$ cat config.mk
export PLATFORM = ihp-sg13g2
export DESIGN_NAME = usb_uart_in_ep
export DESIGN_NICKNAME = d
export VERILOG_FILES = /design/src/rtl/usb_pkg.sv /design/src/rtl/usb_uart_in_ep.sv
export SDC_FILE = /design/constraint.sdc
export NUM_CORES = 1
export LEC_CHECK = 0
export ABC_AREA = 1
export BUFFER_PORTS_ARGS = -buffer_cell sg13g2_buf_2
export CORE_MARGIN = 25
export CORE_UTILIZATION = 30
export CTS_CLUSTER_DIAMETER = 200
export DETAILED_ROUTE_END_ITERATION = 10
export MAX_ROUTING_LAYER = Metal4
export SETUP_SLACK_MARGIN = 0.02
export SYNTH_ARGS = -nofsm -noshare
export SYNTH_HDL_FRONTEND = slang
export SYNTH_SLANG_ARGS = --single-unit
$ cat constraint.sdc
create_clock -name clk_48mhz -period 3.2 [get_ports clk_48mhz]
set_input_delay 0.16 -clock clk_48mhz [delete_from_list [all_inputs] [get_ports clk_48mhz]]
set_output_delay 0.16 -clock clk_48mhz [all_outputs]
set_load 0.01 [all_outputs]
$ cat src/rtl/usb_pkg.sv
// Shared USB definitions: IN endpoint state encoding and full-speed packet size.
package usb_pkg;

  // Largest bulk payload on a full-speed link.
  localparam int USB_FS_MAX_PACKET = 64;

  // IN endpoint packetiser states.
  typedef enum logic [1:0] {
    ST_IDLE     = 2'd0,
    ST_FILL     = 2'd1,
    ST_DONE     = 2'd2,
    ST_WAIT_ACK = 2'd3
  } in_ep_state_t;

endpackage

$ cat src/rtl/usb_uart_in_ep.sv
// Bulk IN endpoint: packs the outgoing UART byte stream into USB IN packets
// in the protocol engine buffer. A packet closes when full or after the stream
// has been idle; a zero-length packet terminates a transfer that ended on a
// full packet once the stream stays quiet.
module usb_uart_in_ep
  import usb_pkg::*;
#(
  parameter int MAX_PACKET   = USB_FS_MAX_PACKET,
  parameter int FLUSH_CYCLES = 48000
) (
  input  logic       clk_48mhz,
  input  logic       reset,
  input  logic [7:0] uart_in_data,
  input  logic       uart_in_valid,
  output logic       uart_in_ready,
  output logic       in_ep_req,
  input  logic       in_ep_grant,
  input  logic       in_ep_data_free,
  output logic       in_ep_data_put,
  output logic [7:0] in_ep_data,
  output logic       in_ep_data_done,
  output logic       in_ep_stall,
  input  logic       in_ep_acked
);

  localparam int CW = $clog2(MAX_PACKET + 1);
  localparam int TW = $clog2(FLUSH_CYCLES + 1);
  localparam logic [CW-1:0] COUNT_MAX  = CW'(MAX_PACKET);
  localparam logic [TW-1:0] FLUSH_LAST = TW'(FLUSH_CYCLES - 1);
  localparam logic [TW-1:0] TIMER_SAT  = TW'(FLUSH_CYCLES);

  in_ep_state_t  state_reg;
  logic [CW-1:0] count_reg;
  logic [TW-1:0] idle_timer_reg;
  logic [TW-1:0] zlp_timer_reg;
  logic          zlp_pending_reg;
  logic          full_sent_reg;
  logic          req_reg;
  logic          done_reg;

  logic          put;
  logic [CW-1:0] count_next;

  // Bytes flow straight from the stream into the PE buffer; nothing is
  // accepted while a ZLP is queued so that it goes out with an empty buffer.
  assign uart_in_ready = (state_reg == ST_FILL) && in_ep_grant && in_ep_data_free &&
                         (count_reg < COUNT_MAX) && !zlp_pending_reg;
  assign put             = uart_in_valid && uart_in_ready;
  assign in_ep_data_put  = put;
  assign in_ep_data      = put ? uart_in_data : 8'd0;
  assign in_ep_req       = req_reg;
  assign in_ep_data_done = done_reg;
  assign in_ep_stall     = 1'b0;
  assign count_next      = count_reg + 1'b1;

  // Packetiser FSM with its byte count, idle/ZLP timers and registered outputs.
  always_ff @(posedge clk_48mhz) begin
    if (reset) begin
      state_reg       <= ST_IDLE;
      count_reg       <= '0;
      idle_timer_reg  <= '0;
      zlp_timer_reg   <= '0;
      zlp_pending_reg <= 1'b0;
      full_sent_reg   <= 1'b0;
      req_reg         <= 1'b0;
      done_reg        <= 1'b0;
    end else begin
      case (state_reg)
        ST_IDLE: begin
          if (uart_in_valid) begin
            // New data after a full packet: the transfer continues, no ZLP.
            full_sent_reg <= 1'b0;
            zlp_timer_reg <= '0;
          end else if (full_sent_reg) begin
            if (zlp_timer_reg == FLUSH_LAST) begin
              zlp_pending_reg <= 1'b1;
            end
            if (zlp_timer_reg != TIMER_SAT) begin
              zlp_timer_reg <= zlp_timer_reg + 1'b1;
            end
          end
          if (uart_in_valid || zlp_pending_reg) begin
            state_reg <= ST_FILL;
            req_reg   <= 1'b1;
          end
        end

        ST_FILL: begin
          if (put) begin
            count_reg      <= count_next;
            idle_timer_reg <= '0;
          end else if ((count_reg != '0) && (idle_timer_reg != TIMER_SAT)) begin
            idle_timer_reg <= idle_timer_reg + 1'b1;
          end
          if ((put && (count_next == COUNT_MAX)) ||
              (!put && (count_reg != '0) && (idle_timer_reg == FLUSH_LAST)) ||
              (zlp_pending_reg && in_ep_grant)) begin
            state_reg <= ST_DONE;
            done_reg  <= 1'b1;
          end
        end

        ST_DONE: begin
          full_sent_reg   <= (count_reg == COUNT_MAX);
          zlp_pending_reg <= 1'b0;
          state_reg       <= ST_WAIT_ACK;
          req_reg         <= 1'b0;
          done_reg        <= 1'b0;
        end

        ST_WAIT_ACK: begin
          if (in_ep_acked) begin
            count_reg      <= '0;
            idle_timer_reg <= '0;
            zlp_timer_reg  <= '0;
            state_reg      <= ST_IDLE;
          end
        end

        default: begin
          state_reg <= ST_IDLE;
          req_reg   <= 1'b0;
          done_reg  <= 1'b0;
        end
      endcase
    end
  end

endmodule

# ---- Yosys cells after proc, flatten, opt, wreduce, memory -nomap -nowiden
# Index checks and enable logic that the tools add are counted.
dict set report op_classes {
  add_sub_neg 3
  mul 0
  div_mod_pow 0
  order_cmp 1
  eq_ne 20
  shift 0
  mux 26
  bitwise 0
  n_reduce_logical 29
}
# cell count
set op_table {}
lappend op_table {{16-bit two-way mux} 6}
lappend op_table {{16-bit one-hot mux with 2 select lines} 2}
lappend op_table {{16-bit by 1-bit adder with 16-bit output, second input constant} 2}
lappend op_table {{16-bit == test, second input constant} 2}
lappend op_table {{16-bit inequality test, second input constant} 2}
lappend op_table {{7-bit == test, second input constant} 2}
lappend op_table {{7-bit two-way mux} 2}
lappend op_table {{2-bit inequality test, second input constant} 7}
lappend op_table {{7-bit one-hot mux with 2 select lines} 1}
lappend op_table {{1-bit logical AND} 10}
lappend op_table {{3-bit AND reduction} 3}
lappend op_table {{8-bit two-way mux} 1}
lappend op_table {{1-bit one-hot mux with 2 select lines} 4}
lappend op_table {{2-bit one-hot mux with 4 select lines} 1}
lappend op_table {{4-bit AND reduction} 2}
lappend op_table {{2-bit nonzero test} 4}
lappend op_table {{7-bit by 1-bit adder with 7-bit output, second input constant} 1}
lappend op_table {{7-bit less-than comparator, second input constant} 1}
lappend op_table {{7-bit nonzero test} 1}
lappend op_table {{1-bit two-way mux} 6}
lappend op_table {{2-bit two-way mux} 3}
lappend op_table {{3-bit inequality test, second input constant} 2}
lappend op_table {{2-bit AND reduction} 3}
lappend op_table {{2-bit == test, second input constant} 2}
lappend op_table {{6 further kinds} 9}
dict set report totals {
  ff_bits 45
  latch_bits 0
  ramBits 0
  rom_bits 0
  inputBits 14
  elab_cells 87
  n_memories 0
}

# ---- Depth between registers and ports, before layout
# Gate-level depths: netlist of run 1.
dict set report depth {
  word_depth 13
  ltp_mapped 12
  ltp_nobuf 11
}

# ---- Least setup slack after synthesis of run 1
# Ideal clock, no wire load.
dict set report synth_timing {
  path_type {reg2reg}
  from {register state_reg[0]}
  to {register idle_timer_reg[4]}
  setup_time_ns 0.119
  arrival_time_ns 1.049
  required_time_ns 3.081
  slack_ns 2.032
  path_stages_with_launch 11
  cell_sequence {dfrbpq_1 > inv_2 > nor2_2 > nand4_1 > nand2_1 > nand2_2 > nand2_2 > nand2b_2 > nor2b_2 > nand2_1 > nor2b_1}
}
dict set report synth_via {
  elab_chain_cells 8
}
# item line
set synth_lines {}
lappend synth_lines {{start: declaration} usb_uart_in_ep.sv:32} ;# in_ep_state_t state_reg;
lappend synth_lines {{start signal: assignment} usb_uart_in_ep.sv:59} ;# state_reg <= ST_IDLE;
lappend synth_lines {{start signal: assignment} usb_uart_in_ep.sv:83} ;# state_reg <= ST_FILL;
lappend synth_lines {{start signal: assignment} usb_uart_in_ep.sv:98} ;# state_reg <= ST_DONE;
lappend synth_lines {{2-bit by 1-bit == test with 1-bit output} {usb_uart_in_ep.sv:46, usb_uart_in_ep.sv:68}}
lappend synth_lines {{1-bit logical AND (3 in a row)} usb_uart_in_ep.sv:46} ;# assign uart_in_ready = (state_reg == ST_FILL) && in_ep_grant && in_ep_data_free &&
lappend synth_lines {{1-bit logical AND} usb_uart_in_ep.sv:47} ;# (count_reg < COUNT_MAX) && !zlp_pending_reg;
lappend synth_lines {{1-bit logical AND} usb_uart_in_ep.sv:48} ;# assign put = uart_in_valid && uart_in_ready;
lappend synth_lines {{3-bit by 2-bit inequality test with 1-bit output (no line) / 16-bit two-way mux (equally long branches)} -}
lappend synth_lines {{3-bit AND reduction (no line) / 16-bit one-hot mux with 2 select lines (equally long branches)} -}
lappend synth_lines {{end signal: assignment} usb_uart_in_ep.sv:93} ;# idle_timer_reg <= idle_timer_reg + 1'b1;
lappend synth_lines {{end: declaration} usb_uart_in_ep.sv:34} ;# logic [TW-1:0] idle_timer_reg;
# Parallel ways exist; a longest one is shown, timed or not.
# A chain may end at the register's enable or synchronous reset.

# ---- Worst setup path in the final report of run 1
dict set report layout_timing {
  from {register state_reg[0]}
  to {register idle_timer_reg[12]}
}
# Same word-level chain as after synthesis.

==> results of run 1 <==
[power groups by stage]
stage,clock [mW],combinational (mW),sequential (mW)
final,0.232,0.110,0.791
after floorplan,0,0.0773,0.800
after global routing,0.264,0.127,0.792
after global placement,0,0.108,0.800
after detailed placement,0,0.110,0.801
after CTS,0.243,0.110,0.790
[layout by cell type, fill, tap and decap left out, types with 2 or more instances in the layout]
cell type	instances
inv_1	43
a21oi_2	2
dfrbpq_1	45
nor2_2	2
o21ai_1	13
nand3b_1	2
nor4_1	2
nor3_1	21
nand3_1	17
buf_1	7
nor2b_1	23
nand2_2	3
and3_1	2
inv_2	3
a21oi_1	34
nor2_1	54
tiehi	45
nand4_1	7
nand2_1	46
buf_2	25
nand2b_1	4
buf_4	9
[critical path, delay by kind of cell (launching register included)]
| family | cells | cell delay, ns |
|---|---|---|
| AND/OR/NAND/NOR | 8 | 1.03 |
| buffers and inverters | 3 | 0.41 |
| flip-flops | 1 | 0.24 |
[cell families (layout without fill, tap and decap cells)]
logic type | after synthesis | after routing | synth area share, %
AO/OA/AOI/OAI | 50 | 50 | 10.20
XOR/XNOR | 1 | 1 | 0.3163
buffers and inverters | 48 | 87 | 6.406
flip-flops | 45 | 45 | 48.04
other | 2 | 46 | 0.3163
AND/OR/NAND/NOR | 189 | 189 | 34.72
[layer usage]
layer / GRT usage, % / vias up / share of wire (%)
Metal3: 6.103 / 27 / 45
Metal5: - / - / 0
Metal2: 8.990 / 943 / 54
Metal1: - / 1238 / -
Metal4: 0 / 0 / 1.3
[how the worst max path moves through the flow]
stage / start / to / slack, ns / cells past startpoint
finish: state_reg[0]$_SDFFE_PP0P_ / idle_timer_reg[12]$_SDFFE_PP0P_ / 1.41 / 11
global route: state_reg[0]$_SDFFE_PP0P_ / idle_timer_reg[12]$_SDFFE_PP0P_ / 1.24 / 11
CTS: state_reg[0]$_SDFFE_PP0P_ / idle_timer_reg[12]$_SDFFE_PP0P_ / 1.42 / 11
detailed placement: state_reg[0]$_SDFFE_PP0P_ / idle_timer_reg[12]$_SDFFE_PP0P_ / 1.47 / 11
global placement: state_reg[0]$_SDFFE_PP0P_ / idle_timer_reg[12]$_SDFFE_PP0P_ / 1.49 / 11
floorplan: state_reg[0]$_SDFFE_PP0P_ / idle_timer_reg[4]$_SDFFE_PP0P_ / 2.03 / 10
[final cells by class]
class                   count  area, um^2
multi-input cells         240        2076
fillers                  1005        9585
tie cells                  46       333.8
clock buffers               9       130.6
flip-flops and latches     45        2205
inverters                  43       239.5
clock inverters             3       16.33
repair buffers             32       277.6
==> metrics, run 1 <==
hold path endpoint=idle_timer_reg[14]$_SDFFE_PP0P_; gr usage total=5.124%; status=finished clean; clk buf depth=2; critical path class=flip-flop to flip-flop; vias in the first global route=2292; first-pass GRT wire length=13.26 mm; initial antenna violation count=0; Critical Path, Cell by Cell=inv_2 -> nor2_2 -> nand4_1 -> nand2_1 -> nand2_2 -> nand2_2 -> buf_1 -> buf_1 -> nand4_1 -> nor2b_1 -> nor3_1; Metal4 routed WL=100 um; Least-Margin Pin Slew=0.3309 ns; hold depth=2; row cnt=32; post-synth top area share=48.04%; Vias=2208; crit path max-delay cell type=nand4_1; Resized cells post-CTS=0; post-CTS setup buffer count=0; Num CTS Buffers=9; placed insts=406; setup ws final=1.413 ns; Clock Skew=0.007064 ns; count leader, synth=nor2_1; root buffer cell=buf_4; total power=1.133 mW; Area growth syn-to-layout=15.03%; IO buf count=25; sequential power share=69.8%; max-fanout violation count=0; vias per cell=5.282; Hold Crit Start=reset; core area=14860 um^2; clk sink count=45; Starting Density=30.87%; worst hold path class=primary input to flip-flop; tap cells=0; hold slack=0.1216 ns; sequential area share after synthesis=48.04%; Routed WL=7.890 mm; routability cong.=0.6530; dpl ws=1.467 ns; CP endpoint kind=flip-flop; wire per inst=18.88 um; P per Cell Area=214.7 nW/um^2; Max Fclk=559.6 MHz; fin area=5278 um^2; commonest cells in the netlist=nor2_1, nand2_1, dfrbpq_1, inv_1, a21oi_1; setup violators final=0; Clock Latency Late Sink=0.24 ns; Distinct cells, synth=31; Clk pwr share=20.5%; Hold Buf Count CTS=0; synthesis warning total=1; Main synth FF type=dfrbpq_1; Die Wd=173.7 um; Synth Cell Area=4589 um^2; largest net degree at the start of global routing=9; antenna violation net count after detailed routing=0; nets@finish=431; switching part of the total=18.50%; Rel. slew slack=86.80%; Final min period=1.787 ns; RSZ-0062 raised after global routing=no; DP Area=5131 um^2; DRT Pass-1 Iters=5; IR drop worst, VDD=3.948 mV; switching power=0.2097 mW; CTS tree=done; Worst-path clk slew=0.05 ns; initial drt markers=87; Worst Path Required=3.32 ns; Final Non-Filler Cells=418; Final TNS setup=0 ns; R2R depth=11; period utilization=55.85%; Critical Path Fanout Max=8; Comb power frac=9.7%; max incr delay on CP=0.30 ns; H-tree Lvls=3; area leader, netlist=dfrbpq_1; synthesized netlist cell count=335; Max Slew Vio Count=0; drt drc=0; DP HPWL=6.337 mm; die height=173.7 um; share of cells above drive strength 1=11.48%; I/O pin total=27; worst path arrival time=1.91 ns; design internal power=0.9230 mW; max-cap viol count=0; Fin. Hold Viols=0; FF-to-FF setup slack=1.41 ns; synthesized flop and latch total=45; ranking of synthesized cells by area=dfrbpq_1, nor2_1, nand2_1, a21oi_1, inv_1; # diodes=0; die area=30160 um^2; final core occ=35.51%; P_leak=608.9 nW; Worst Setup Start Kind=flip-flop; Syn Area/Cell=13.70 um^2; total gr overflow=0; Metal3 WL=3.546 mm; WL Metal2=4.242 mm; worst flop-to-flop path endpoint=idle_timer_reg[12]$_SDFFE_PP0P_; RR Startpoint=state_reg[0]$_SDFFE_PP0P_
Note: power is estimated with default switching activity, not from simulation.
==> run 2, diff against run 1 <==
==> constraint.sdc (replaced) <==
create_clock -name clk_48mhz -period 1.5 [get_ports clk_48mhz]
set_input_delay 0.075 -clock clk_48mhz [delete_from_list [all_inputs] [get_ports clk_48mhz]]
set_output_delay 0.075 -clock clk_48mhz [all_outputs]
set_load 0.01 [all_outputs]
==> run 2 against run 1 <==
Flip-flop and latch count stayed put. Sequential share of layout area shrank 0.78 points. Clock-buffer cell count stayed put. Routed wire length grew 3.9%. Die area unchanged. Critical path type is now flip-flop to primary output. Sequential power rose by 110%. Cell count is 2.6% higher. Register-to-register slack got worse by 1.2 ns.
==> metrics, run 2 (synthesis results as in run 1) <==
Final TNS setup=0 ns (unchanged); Num CTS Buffers=9 (unchanged); core area=14860 um^2 (unchanged); crit path max-delay cell type=dfrbpq_1; die area=30160 um^2 (unchanged); H-tree Lvls=3 (unchanged); period utilization=88.05%; worst hold path class=primary input to flip-flop; # diodes=0 (unchanged); P_leak=599.4 nW (-1.5%); commonest non-fill, non-tap cell in the layout=nor2_1; gr usage total=5.257% (+0.13 points); Worst Path Required=1.42 ns (-1.90 ns); max-fanout violation count=0 (unchanged); Clock Skew=0.008606 ns (+0.001542 ns); Least-Margin Pin Slew=0.3312 ns (+0.0003109 ns); WP buf/inv=4 (+1); routability cong.=0.6503 (-0.41%); Max Fclk=757.1 MHz; Fin. Hold Viols=0 (unchanged); CP endpoint kind=primary output; critical path depth=7 (-4); max incr delay on CP=0.24 ns (-0.06 ns); status=finished clean; cell mode on critical path=buf_1; setup ws final=0.1792 ns (-1.234 ns); first-pass GRT wire length=13.31 mm (+0.38%); Die Wd=173.7 um (unchanged); max-cap viol count=0 (unchanged); GR peak layer=Metal2; initial antenna violation count=0 (unchanged); Routed WL=8.196 mm (+3.9%); Critical Path Fanout Max=8 (unchanged); Area growth syn-to-layout=17.20%; Worst path top cell family by delay=buffers and inverters; CTS tree=done; DP Area=5176 um^2 (+0.88%); Rel. slew slack=86.79% (about the same); vias in the first global route=2272 (-0.87%); root buffer cell=buf_4; tap cells=0 (unchanged); Vias=2291 (+3.8%); Filler cells=1000 (-0.50%); wire per inst=19.10 um (+1.2%); P per Cell Area=451.9 nW/um^2 (+110%); total gr overflow=0 (unchanged); Starting Density=30.87% (unchanged); Final Non-Filler Cells=429 (+2.6%); DP HPWL=6.657 mm (+5.1%); Metal3 Resource Use GR=6.013% (-0.091 points); vias per cell=5.340 (+1.1%); Worst Setup Start Kind=flip-flop; share of cells above drive strength 1=12.35% (+0.87 points); antenna violation net count after detailed routing=0 (unchanged); DRT Pass-1 Iters=4 (-1); setup violators final=0 (unchanged); Critical Path, Cell by Cell=inv_2 -> nor2_2 -> nand4_1 -> buf_1 -> buf_1 -> nor2b_1 -> buf_2; grt Metal4 use=0% (unchanged); clk buf depth=2 (unchanged); Metal2 usage=9.543% (+0.55 points); critical path class=flip-flop to primary output; initial drt markers=112 (+29%); hold slack=0.05994 ns (-0.06161 ns); RSZ-0062 raised after global routing=no; worst path arrival time=1.25 ns (-0.66 ns); nets@finish=442 (+2.6%); I/O pin total=27 (unchanged); drt drc=0 (unchanged); placed insts=412 (+1.5%); die height=173.7 um (unchanged); row cnt=32 (unchanged); largest net degree at the start of global routing=9 (unchanged); fin area=5378 um^2 (+1.9%); dpl ws=0.1082 ns (-1.359 ns); clk sink count=45 (unchanged); IO buf count=25 (unchanged); commonest non-fill, non-tap cells in the layout=nor2_1, nand2_1, dfrbpq_1, tiehi, inv_1; hold depth=2 (unchanged); Clock Latency Late Sink=0.23 ns (about the same); IR drop worst, VDD=3.178 mV (-20%); Worst-path clk slew=0.04 ns (about the same); Max Slew Vio Count=0 (unchanged); R2R depth=10 (-1); Final min period=1.321 ns; Hold Buf Count CTS=0 (unchanged)
[run 2: cell count changes in the layout (fill, tap and decap cells not counted), sizes merged]
cell	before	now
buf	41	52
[run 2: repair_timing]
item	in CTS	in global routing
endpoints found under the setup margin	0	9
resized for setup	0	4
setup buffers	0	5
[run 2: stage by stage]
step	util, %	total power, mW
6_report	36.18	2.430
5_1_grt	36.18	2.544
4_1_cts	35.82	2.451
3_5_place_dp	34.83	1.950
3_3_place_gp	34.83	1.945
2_1_floorplan	-	1.871
[run 2: area by class of cell]
class	instances	area [um^2]	area share (%)
clock inverter	3	16.33	0.3036
sequential	45	2205	40.99
multi-input combinational	240	2092	38.90
tie	46	333.8	6.208
inverter	43	239.5	4.453
timing repair buffer	43	361.1	6.714
clock buffer	9	130.6	2.429
[run 2: worst paths after layout]
path / start / to / slack, ns
hold reg to reg: zlp_timer_reg[13]$_SDFFE_PP0P_ / zlp_timer_reg[13]$_SDFFE_PP0P_ / 0.30
setup reg to reg: state_reg[0]$_SDFFE_PP0P_ / idle_timer_reg[12]$_SDFFE_PP0P_ / 0.18
setup / recovery: state_reg[0]$_SDFFE_PP0P_ / in_ep_data[5] / 0.18
hold / removal: reset / idle_timer_reg[14]$_SDFFE_PP0P_ / 0.06
[run 2: where the power goes]
group | switching, mW | internal (mW) | total, mW
combinational | 0.161 | 0.0888 | 0.250
clock | 0.266 | 0.226 | 0.493
sequential | 0.0218 | 1.67 | 1.69
total | 0.449 | 1.98 | 2.43
[run 2: worst reg2reg max path, delay by kind of cell (launching register included)]
family          cells  stage delay, ns
simple gates        6            0.59
buf+inv             3            0.30
flops               1            0.24
compound gates      1            0.06
[run 2: metal layers]
layer   vias to the layer above  routed length, um
Metal5                        -                  0
Metal4                        0                195
Metal3                       43               3559
Metal2                      985               4441
Metal1                     1263                  -
